==> src/rtl/gpu_pkg.sv <==
// Shared GPU core definitions: sequencer state encoding and default widths.
package gpu_pkg;

  localparam int DEF_THREADS = 4;
  localparam int DEF_PAB     = 8;

  typedef enum logic [3:0] {
    CS_IDLE    = 4'd0,
    CS_FETCH   = 4'd1,
    CS_DECODE  = 4'd2,
    CS_ISSUE   = 4'd3,
    CS_REQUEST = 4'd4,
    CS_WAIT    = 4'd5,
    CS_EXECUTE = 4'd6,
    CS_UPDATE  = 4'd7,
    CS_DONE    = 4'd8
  } core_state_t;

endpackage

==> src/rtl/thread_pc_select.sv <==
// Picks the block PC from the lowest-index enabled thread and flags any
// enabled thread that disagrees with it.
module thread_pc_select #(
  parameter int THREADS  = 4,
  parameter int PAB      = 8,
  parameter bit CHECK_EN = 1'b1
) (
  input  logic [THREADS-1:0]     thread_enable,
  input  logic [THREADS*PAB-1:0] next_pc,
  output logic [PAB-1:0]         sel_pc,
  output logic                   mismatch
);

  // Descending scan so the lowest enabled index is the last (winning) write.
  always_comb begin
    sel_pc = '0;
    for (int i = THREADS - 1; i >= 0; i--)
      if (thread_enable[i]) sel_pc = next_pc[i*PAB +: PAB];
  end

  generate
    if (CHECK_EN) begin : g_chk
      always_comb begin
        mismatch = 1'b0;
        for (int i = 0; i < THREADS; i++)
          if (thread_enable[i] && (next_pc[i*PAB +: PAB] != sel_pc)) mismatch = 1'b1;
      end
    end else begin : g_nochk
      assign mismatch = 1'b0;
    end
  endgenerate

endmodule

==> src/rtl/core_sequencer.sv <==
// Per-core control FSM stepping FETCH..UPDATE and owning the shared block PC.
// Optional divergence flag built only with CORE_SEQ_DIVERGENCE_CHECK_EN defined.
module core_sequencer
  import gpu_pkg::*;
#(
  parameter int THREADS_PER_BLOCK = DEF_THREADS,
  parameter int PROGRAM_ADDR_BITS = DEF_PAB
) (
  input  logic                                       clk,
  input  logic                                       reset,
  input  logic                                       start,
  input  logic [THREADS_PER_BLOCK-1:0]               thread_enable,
  input  logic                                       instruction_valid,
  input  logic                                       decoded_mem_read_enable,
  input  logic                                       decoded_mem_write_enable,
  input  logic                                       decoded_ret,
  input  logic [THREADS_PER_BLOCK-1:0]               lsu_busy,
  input  logic [THREADS_PER_BLOCK*PROGRAM_ADDR_BITS-1:0] next_pc,
  output logic [3:0]                                 core_state,
  output logic [PROGRAM_ADDR_BITS-1:0]               current_pc,
  output logic                                       fetch_req,
  output logic                                       done,
  output logic                                       diverged
);

`ifdef CORE_SEQ_DIVERGENCE_CHECK_EN
  localparam bit DIV_EN = 1'b1;
`else
  localparam bit DIV_EN = 1'b0;
`endif

  core_state_t                  state_q;
  logic [PROGRAM_ADDR_BITS-1:0] pc_q;
  logic                         done_q;
  logic [PROGRAM_ADDR_BITS-1:0] sel_pc;
  logic                         sel_mismatch;
  logic                         mem_op;
  logic                         lsu_pending;

  thread_pc_select #(
    .THREADS  (THREADS_PER_BLOCK),
    .PAB      (PROGRAM_ADDR_BITS),
    .CHECK_EN (DIV_EN)
  ) u_pc_sel (
    .thread_enable (thread_enable),
    .next_pc       (next_pc),
    .sel_pc        (sel_pc),
    .mismatch      (sel_mismatch)
  );

  assign mem_op      = decoded_mem_read_enable | decoded_mem_write_enable;
  assign lsu_pending = |(lsu_busy & thread_enable);

  always_ff @(posedge clk) begin
    if (reset) begin
      state_q <= CS_IDLE;
      pc_q    <= '0;
      done_q  <= 1'b0;
    end else begin
      case (state_q)
        CS_IDLE: if (start) begin
          if (|thread_enable) begin
            state_q <= CS_FETCH;
            pc_q    <= '0;
          end else begin
            state_q <= CS_DONE;
            done_q  <= 1'b1;
          end
        end
        CS_FETCH:   if (instruction_valid) state_q <= CS_DECODE;
        CS_DECODE:  state_q <= CS_ISSUE;
        CS_ISSUE:   state_q <= CS_REQUEST;
        CS_REQUEST: state_q <= CS_WAIT;
        CS_WAIT:    if (!mem_op || !lsu_pending) state_q <= CS_EXECUTE;
        CS_EXECUTE: state_q <= CS_UPDATE;
        CS_UPDATE: begin
          if (decoded_ret) begin
            state_q <= CS_DONE;
            done_q  <= 1'b1;
          end else begin
            state_q <= CS_FETCH;
            pc_q    <= sel_pc;
          end
        end
        CS_DONE:    done_q <= 1'b1;
        default:    state_q <= CS_IDLE;
      endcase
    end
  end

`ifdef CORE_SEQ_DIVERGENCE_CHECK_EN
  logic div_q;
  always_ff @(posedge clk) begin
    if (reset) div_q <= 1'b0;
    else if (state_q == CS_UPDATE && !decoded_ret && sel_mismatch) div_q <= 1'b1;
  end
  assign diverged = div_q;
`else
  logic unused_mismatch;
  assign unused_mismatch = sel_mismatch;
  assign diverged        = 1'b0;
`endif

  assign core_state = state_q;
  assign current_pc = pc_q;
  assign fetch_req  = (state_q == CS_FETCH);
  assign done       = done_q;

endmodule

==> config.mk <==
export PLATFORM = ihp-sg13g2
export DESIGN_NAME = core_sequencer
export DESIGN_NICKNAME = d
export VERILOG_FILES = /design/src/rtl/gpu_pkg.sv /design/src/rtl/thread_pc_select.sv /design/src/rtl/core_sequencer.sv
export SDC_FILE = /design/constraint.sdc
export NUM_CORES = 1
export LEC_CHECK = 0
export BUFFER_PORTS_ARGS = -buffer_cell sg13g2_buf_2
export CAP_MARGIN = 20
export CELL_PAD_IN_SITES_DETAIL_PLACEMENT = 1
export CELL_PAD_IN_SITES_GLOBAL_PLACEMENT = 1
export CORE_MARGIN = 20
export CORE_UTILIZATION = 33
export CTS_BUF_LIST = sg13g2_buf_16
export DETAILED_ROUTE_END_ITERATION = 12
export PLACE_DENSITY_LB_ADDON = 0.1
export SYNTH_ARGS = -nofsm -noshare
export SYNTH_HDL_FRONTEND = slang
export SYNTH_SLANG_ARGS = --single-unit
==> constraint.sdc <==
create_clock -name clk -period 1.59 [get_ports clk]
set_clock_uncertainty 0.2 [all_clocks]
set_input_delay 0.318 -clock clk [delete_from_list [all_inputs] [get_ports clk]]
set_output_delay 0.318 -clock clk [all_outputs]
set_load 0.005 [all_outputs]
==> key figures, run 1 <==
Cells and area
  – Fraction of layout cells with a size suffix above 1: 32.7%
  – Summed area of non-filler cells in the final layout: 2510 sq um
  – Area delta synth->final: 42.4%
  – Antenna diode count: 0
  – Post-route insts no fill: 202
  – Final core utilization: 50.7%
  – Net count of the finished layout: 250

Floorplanning
  – Inserted tap cell count: 0
  – Core region area: ~5000 sq um
  – Die height: 113 um
  – Initial Utilization: 35.6%
  – I/O pin count: 62
  – Die Footprint: 12800 sq um
  – Die width: around 110 um
  – Standard-cell rows: 18

Global route
  – Global-route wire length before repair: 7.62 mm
  – Pin count of the biggest net entering global routing: 9
  – Antenna violations before repair: 0
  – Vias in the first global route: 1216
  – Global-route usage over all layers: 5.64%
  – Total global routing overflow: 0

CTS
  – Htree depth: 1
  – CTS tree: done
  – Number of CTS-inserted buffers: 3
  – Hold buffer count at cts: 0
  – Clock root cell: sg13g2_buf_16
  – Sinks on the clock net: 13
  – Later-pin clock latency in the skew report: 0.12 ns
  – Buffer count from post-CTS setup fixing: 0
  – CTS Buffer Depth: 2
  – Post-CTS clock slew at the launch and capture registers of the worst setup and hold paths: 0.02 ns
  – Post-cts resize count: 0

Yosys
  – Sequential fraction of the synthesis area: 36.1%
  – Post-Synthesis Cells: 126
  – Area share of the largest cell type after synthesis: 36.1%
  – Cell type with the highest aggregate area in the netlist: sg13g2_dfrbpq_1
  – Netlist area before placement: 1770 sq um
  – Distinct cell type count after synthesis: 29
  – Number of flip-flops and latches in the synthesized netlist: 13
  – Syn Area/Cell: between 10 and 15 sq um
  – Synth top area cells: sg13g2_dfrbpq_1, sg13g2_o21ai_1, sg13g2_nand3b_1
  – Number of warning messages in the yosys log: 1

Pwr
  – Max VDD drop: around 0.0021 V
  – Leakage power total: between 100 and 150 nW
  – Total chip power: roughly 1.1 mW
  – Total power density per cell area: between 400 and 500 nW/um^2

Timing
  – Worst hold slack: about 0.096 ns
  – Final hold violation count: 0
  – Final Worst Setup Slack: a little over 0.3 ns
  – Final-layout setup total negative slack: 0 ns
  – Remaining max-slew budget at the tightest pin: around 88%
  – Shortest clock period the worst path allows after layout: about 1.3 ns
  – Number of setup violations in the final report: 0
  – Post-route fraction of the period consumed by the critical path: 80.8%
  – Actual slew at the worst max-slew pin: 0.299 ns
  – Final-report max-slew violation count: 0
  – Pins over their fanout limit: 0
  – Setup repair after global routing missed its margin: false
  – Timing-limited maximum frequency: between 0.7 and 0.8 GHz

Routing
  – Via count: 1049
  – Average wire length per cell after detail routing: 24.8 um
  – Antenna-violating nets left: 0
  – Post-detailed-route DRC marker count: 0
  – 1st-pass router iterations: 3
  – Number of DRC markers after the initial detailed-route iteration: 44
  – Ratio of routed vias to standard cells: 5.19
  – Final Routed Wirelength: 5.01 mm

Worst setup path
  – WP data required: 1.38 ns
  – Arrival time of the worst setup path: 1.07 ns
  – Startpoint type of the worst setup path: register
  – Kind of end point of the critical path: register
  – Category of the most critical setup path: reg2reg
  – Highest fanout seen on the critical path: 8

Hold path
  – Hold Path Class: reg2reg

Place
  – Placed insts: slightly below 200
  – Pre-CTS setup slack: 0.234 ns
  – Number of I/O port buffers: 60
  – Final Wtd Congestion: 0.613
  – Post-DP HPWL: 4.37 mm
  – Cell area after placement: 2370 sq um

Run
  – Reported max-cap violation count: 0

Outcome
  – Status: finished, final reports clean
cells in the final DEF, fill, tap and decap left out, types with 4 or more instances in the layout:
master / count
sg13g2_a221oi_1: 8
sg13g2_nand2b_1: 9
sg13g2_dfrbpq_1: 13
sg13g2_nand2_1: 10
sg13g2_inv_1: 4
sg13g2_nor2b_1: 10
sg13g2_tiehi: 13
sg13g2_nor2_1: 4
sg13g2_nand3b_1: 10
sg13g2_or2_1: 4
sg13g2_o21ai_1: 19
sg13g2_buf_2: 60
sg13g2_buf_1: 9
cell usage after synthesis:
library cell / instances
sg13g2_tiehi: 1
sg13g2_o21ai_1: 19
sg13g2_inv_1: 3
sg13g2_buf_1: 4
sg13g2_nor3_2: 1
sg13g2_a21o_1: 1
sg13g2_nand3_1: 3
sg13g2_and4_1: 1
sg13g2_or2_1: 4
sg13g2_nand2b_1: 9
sg13g2_nor4_1: 2
sg13g2_nor3_1: 3
sg13g2_buf_2: 4
sg13g2_nor2_1: 4
sg13g2_xnor2_1: 1
sg13g2_a221oi_1: 8
sg13g2_and2_1: 3
sg13g2_mux2_1: 1
sg13g2_nand2b_2: 1
sg13g2_nand2_1: 10
sg13g2_dfrbpq_1: 13
sg13g2_tielo: 1
sg13g2_or4_1: 1
sg13g2_a22oi_1: 3
sg13g2_nor2b_1: 10
sg13g2_a21oi_1: 3
sg13g2_buf_8: 1
sg13g2_nand3b_1: 10
sg13g2_a21oi_2: 1
path summary, 6_finish.rpt:
| kind | startpoint | end | slack, ns | cells past startpoint |
|---|---|---|---|---|
| max reg2reg | core_state[0] | current_pc[3] | 0.31 | 5 |
| max | core_state[0] | current_pc[3] | 0.31 | 5 |
| min reg2reg | current_pc[1] | current_pc[1] | 0.1 | 2 |
| min | current_pc[1] | current_pc[1] | 0.1 | 2 |
cells by family (layout without fill, tap and decap cells):
logic type      after synthesis  count (layout)  share of synthesized area [%]
compound gates               35              35                           21.3
flops                        13              13                           36.1
simple gates                 62              62                           34.0
mux                           1               1                           1.03
xor+xnor                      1               1                          0.822
other cells                   2              14                          0.822
buf+inv                      12              76                           5.96
critical path, stage by stage, from the launching register on:
cell	delay (ns)
sg13g2_dfrbpq_1	0.20
sg13g2_buf_1	0.15
sg13g2_nor3_1	0.21
sg13g2_a21o_1	0.19
sg13g2_a21oi_2	0.09
sg13g2_o21ai_1	0.12
layout make-up:
class	count	area (sq um)
clock inverters	1	5.44
fillers	395	2450
multi-input cells	99	1010
inverters	3	16.3
clock buffers	3	136
flip-flops and latches	13	637
repair buffers	69	610
tie cells	14	102
metal layers:
layer	track usage, %	routed length [um]	vias up
Metal2	13.0	2460	452
Metal4	0	0	0
Metal3	9.90	2560	0
Metal5	0	0	-
Metal1	-	-	597
state kept, by name, summed over array words and instances, names as in the netlist:
name / count
done: 1
core_state: 4
current_pc: 8
where the power goes:
group          internal [mW]  total [mW]  switching, mW
clock network          0.276       0.370         0.0932
logic                  0.124       0.260          0.135
registers              0.479       0.500         0.0215
total                  0.879        1.13          0.250
Power figures use the tool's default switching activity.
==> run 2: changes to the inputs <==
- clock period: 1.59 -> 1.2 ns (I/O delays scaled with it)
==> run 2 against run 1 <==
  * Power increased by 42%
  * Flip-flop and latch count unchanged
  * Sequential power up 35%
  * Via count up 14%
  * Non-clock buffer count rose by 14
  * Global-route usage increased by 0.27 points
  * Design area grew 7.6%
  * Worst setup slack lost 0.30 ns
  * Core utilization grew 3.8 points
  * Maximum frequency up 7.2%
  * Worst hold slack gained 0.0017 ns
  * Highest routed layer is now Metal4
==> key figures, run 2 (synthesis results as in run 1) <==
Timing
  – Final-report max-slew violation count: 0
  – Post-route fraction of the period consumed by the critical path: 99.9%
  – Setup repair after global routing missed its margin: true
  – Pins over their fanout limit: 0
  – Final Worst Setup Slack: 0.00127 ns
  – Final hold violation count: 0
  – Number of setup violations in the final report: 0
  – Remaining max-slew budget at the tightest pin: 92.6%
  – Timing-limited maximum frequency: 0.834 GHz
  – Final-layout setup total negative slack: 0 ns
  – Shortest clock period the worst path allows after layout: 1.20 ns
  – Actual slew at the worst max-slew pin: 0.187 ns

Floorplanning
  – Standard-cell rows: 18
  – Inserted tap cell count: 0
  – Die width: 113 um
  – Die height: 113 um
  – Initial Utilization: 35.6%
  – Die Footprint: 12800 sq um
  – Core region area: slightly below 5000 sq um
  – I/O pin count: 62

Run
  – Reported max-cap violation count: 0

Place
  – Pre-CTS setup slack: -0.130 ns
  – Final Wtd Congestion: 0.601
  – Placed insts: 210
  – Post-DP HPWL: 4.63 mm
  – Number of I/O port buffers: 60

Global route
  – Pin count of the biggest net entering global routing: 9
  – Vias in the first global route: 1275
  – Global-route usage over all layers: 5.91%
  – Total global routing overflow: 0
  – Antenna violations before repair: 0
  – Global-route wire length before repair: 8.23 mm

Routing
  – Via count: 1192
  – Ratio of routed vias to standard cells: 5.52
  – Post-detailed-route DRC marker count: 0
  – Antenna-violating nets left: 0
  – 1st-pass router iterations: 4
  – Number of DRC markers after the initial detailed-route iteration: 40
  – Final Routed Wirelength: 5.53 mm
  – Average wire length per cell after detail routing: between 20 and 30 um

Hold path
  – Hold Path Class: reg2reg

Pwr
  – Leakage power total: 134 nW
  – Total chip power: 1.61 mW
  – Total power density per cell area: roughly 590 nW/um^2
  – Max VDD drop: 0.00259 V

CTS
  – Sinks on the clock net: 13
  – Htree depth: 1
  – Later-pin clock latency in the skew report: 0.12 ns
  – Clock root cell: sg13g2_buf_16
  – CTS tree: done
  – Post-CTS clock slew at the launch and capture registers of the worst setup and hold paths: 0.02 ns
  – Number of CTS-inserted buffers: 3
  – CTS Buffer Depth: 2
  – Hold buffer count at cts: 0

Cells and area
  – Antenna diode count: 0
  – Area delta synth->final: 53.2%
  – Most frequent cells in the layout: sg13g2_buf_2, sg13g2_o21ai_1, sg13g2_buf_1, sg13g2_tiehi
  – Most common library cell in the layout ignoring fill and taps: sg13g2_buf_2
  – Final core utilization: about 54%
  – Post-route insts no fill: ~220
  – Fraction of layout cells with a size suffix above 1: between 30% and 40%
  – Max reg flops: 8
  – Net count of the finished layout: 264

Worst setup path
  – Highest fanout seen on the critical path: 8
  – Arrival time of the worst setup path: 0.99 ns
  – Startpoint type of the worst setup path: register
  – Kind of end point of the critical path: register
  – Category of the most critical setup path: reg2reg
  – WP data required: 1.00 ns

Outcome
  – Status: finished, final reports clean
-- run 2: changes by cell type in the layout (fill, tap and decap cells not counted), moves of 4 or more --
cell / delta
sg13g2_dfrbpq_1: -4
sg13g2_buf_1: +5
sg13g2_buf_2: +7
sg13g2_dfrbpq_2: +4
-- run 2: final cells by class --
class | count | area, sq um
multi-input combinational | 99 | 1050
clock buffer | 3 | 136
fill | 379 | 2260
sequential | 13 | 644
inverter | 3 | 16.3
clock inverter | 1 | 5.44
timing repair buffer | 83 | 757
tie | 14 | 102
-- run 2: through the flow --
stage                     cell area, sq um  hold slack, ns
after detailed placement              2490          0.0957
after global routing                  2710           0.115
after global placement                2490          0.0889
after CTS                             2650           0.102
final                                 2710          0.0973
after floorplan                       1850          0.0853
-- run 2: metal layers --
layer	track usage [%]	wire length [um]
Metal2	14.0	2800
Metal3	10.1	2650
Metal4	0	68
Metal5	0	0
-- run 2: worst paths after layout --
path,startpoint,to,slack (ns),depth (start not counted)
hold reg to reg,current_pc[1],current_pc[1],0.1,2
hold / removal,current_pc[1],current_pc[1],0.1,2
setup reg to reg,core_state[1],done,0.001,5
setup / recovery,core_state[1],done,0.001,5
-- run 2: where the power goes --
part / total [mW] / switching [mW] / internal, mW
clock: 0.492 / 0.126 / 0.366
sequential: 0.673 / 0.0325 / 0.640
combinational: 0.442 / 0.214 / 0.229
total: 1.61 / 0.372 / 1.24
-- run 2: critical path, stage by stage, from the launching register on --
cell	delay (ns)
sg13g2_dfrbpq_2	0.22
sg13g2_buf_1	0.12
sg13g2_nor4_2	0.19
sg13g2_a22oi_1	0.13
sg13g2_or2_1	0.13
sg13g2_o21ai_1	0.07
-- run 2: timing repair --
item	in CTS	in global routing
pin swaps	3	2
setup endpoints to repair	10	12
gates resized for setup	6	4
setup buffers	0	2
==> run 3: changes to the inputs <==
- CORE_UTILIZATION: 33 -> 36
- clock period: 1.2 -> 1.5 ns (I/O delays scaled with it)
==> run 3 against run 2 <==
  * Critical path type is now in2reg
  * Final cell count down 5.6%
  * Sequential power fell by 22%
  * Via count decreased by 7.2%
  * Die area down 5.4%
  * Largest power group unchanged
  * First-iteration DRC count is 20% lower
  * Routed wire length decreased by 3.6%
  * Critical path depth rose by 2
  * Global-route usage is 0.31 points higher
  * Count of clock-buffer cells in the layout stayed put
  * Register-to-register slack gained 0.25 ns
  * Worst setup slack better by 0.24 ns
==> key figures, run 3 (synthesis results as in run 1) <==
Outcome
  – Status: finished, final reports clean

Worst setup path
  – R2R depth: 5
  – Category of the most critical setup path: in2reg
  – Reg-to-Reg Start: core_state[0]
  – Highest fanout seen on the critical path: 8
  – WP data required: ~1.3 ns
  – Kind of end point of the critical path: register
  – Biggest cell delay along the critical path: 0.16 ns
  – Critical path cell sequence: buf_2, buf_1, a22oi_1, and2_1, o21ai_1, buf_1, o21ai_1
  – Critical Path Slowest Stage Cell: sg13g2_buf_1
  – Reg-to-reg critical path endpoint: current_pc[0]
  – Startpoint type of the worst setup path: input pin
  – Launching element of the worst setup path: thread_enable[0]
  – Reg-to-reg setup timing slack: 0.25 ns
  – CP endpoint: done
  – Arrival time of the worst setup path: 1.06 ns

Cells and area
  – Area delta synth->final: 43.3%
  – Filler cell count in the final layout: 340
  – Max reg flops: 8
  – Fraction of layout cells with a size suffix above 1: about a third
  – Most common library cell in the layout ignoring fill and taps: sg13g2_buf_2
  – Most frequent cells in the layout: sg13g2_buf_2, sg13g2_o21ai_1, sg13g2_dfrbpq_1, sg13g2_tiehi, sg13g2_buf_1
  – Antenna diode count: 0
  – Net count of the finished layout: 252
  – Final core utilization: around 57%

CTS
  – Later-pin clock latency in the skew report: 0.12 ns
  – Sinks on the clock net: 13
  – Buffer count from post-CTS setup fixing: 0
  – Htree depth: 1
  – Post-cts resize count: 0
  – Number of CTS-inserted buffers: 3
  – CTS Buffer Depth: 2
  – CTS tree: done
  – Post-CTS clock slew at the launch and capture registers of the worst setup and hold paths: 0.02 ns
  – Hold buffer count at cts: 0
  – Clock root cell: sg13g2_buf_16

Place
  – Post-DP HPWL: 4.63 mm
  – Final Wtd Congestion: 0.628
  – Number of I/O port buffers: 60

Pwr
  – Leakage power total: 112 nW
  – Max VDD drop: 0.00402 V
  – Total power density per cell area: 478 nW/um^2

Timing
  – Number of setup violations in the final report: 0
  – Final hold violation count: 0
  – Shortest clock period the worst path allows after layout: 1.26 ns
  – Timing-limited maximum frequency: 0.792 GHz
  – Post-route fraction of the period consumed by the critical path: between 80% and 90%
  – Pins over their fanout limit: 0
  – Actual slew at the worst max-slew pin: 0.299 ns
  – Final-report max-slew violation count: 0
  – Final-layout setup total negative slack: 0 ns
  – Remaining max-slew budget at the tightest pin: about nine tenths
  – Setup repair after global routing missed its margin: false

Global route
  – Global-route usage over all layers: 6.21%
  – Global-route wire length before repair: 8.23 mm
  – Antenna violations before repair: 0
  – Total global routing overflow: 0
  – Pin count of the biggest net entering global routing: 9
  – Vias in the first global route: 1251

Routing
  – Antenna-violating nets left: 0
  – 1st-pass router iterations: 4
  – Post-detailed-route DRC marker count: 0
  – Via count: 1106
  – Ratio of routed vias to standard cells: approximately 5.4
  – Number of DRC markers after the initial detailed-route iteration: 32
  – Final Routed Wirelength: 5.33 mm
  – Average wire length per cell after detail routing: 26.1 um

Floorplanning
  – I/O pin count: 62
  – Die width: 110 um
  – Die height: approximately 110 um
  – Core region area: 4470 sq um
  – Die Footprint: 12100 sq um
  – Initial Utilization: about two fifths
  – Inserted tap cell count: 0
  – Standard-cell rows: 17

Run
  – Reported max-cap violation count: 0

Hold path
  – Hold Path Class: reg2reg
## run 3: changes by cell type in the layout (fill, tap and decap cells not counted), sizes merged
| cell | previous run | this run |
|---|---|---|
| buf | 86 | 74 |
## run 3: worst max-delay path, delay by kind of cell
kind	cells	cell delay, ns
compound gates	3	0.30
buf+inv	3	0.36
simple gates	1	0.09
## run 3: routing by layer
metal / up-vias / GRT usage (%) / wire (um)
Metal5: - / 0 / 0
Metal4: 0 / 0 / 26
Metal3: 6 / 10.6 / 2600
Metal2: 501 / 14.8 / 2700
Metal1: 599 / - / -
## run 3: worst min-delay path by stage
stage	from	to	slack, ns	depth (start not counted)
CTS	current_pc[6]	current_pc[6]	0.10	2
finish	current_pc[6]	current_pc[6]	0.1	2
detailed placement	current_pc[6]	current_pc[6]	0.09	2
global placement	current_pc[2]	current_pc[2]	0.09	2
global route	current_pc[5]	current_pc[5]	0.12	2
floorplan	current_pc[0]	current_pc[0]	0.09	2
## run 3: cell type report
type,count,area [sq um],area share [%]
Clock buffer,3,136,5.38
Clock inverter,1,5.44,0.215
Inverter,3,16.3,0.646
Multi-Input combinational cell,99,1010,39.9
Sequential cell,13,637,25.2
Tie cell,14,102,4.02
Timing Repair Buffer,71,624,24.7
## run 3: where the power goes
part	switching [mW]	internal, mW
logic	0.157	0.136
registers	0.0194	0.507
clock network	0.0957	0.293
## run 3: metrics by stage
step | cells | power, mW | setup slack [ns] | hold WS (ns) | instance area (sq um)
2_1_floorplan | 138 | 0.717 | 0.273 | 0.0853 | 1850
3_3_place_gp | 200 | 0.817 | 0.150 | 0.0893 | 2390
3_5_place_dp | 200 | 0.824 | 0.121 | 0.0940 | 2390
4_1_cts | 204 | 1.22 | 0.254 | 0.101 | 2530
5_1_grt | 204 | 1.27 | 0.129 | 0.117 | 2530
6_report | 204 | 1.21 | 0.238 | 0.0966 | 2530
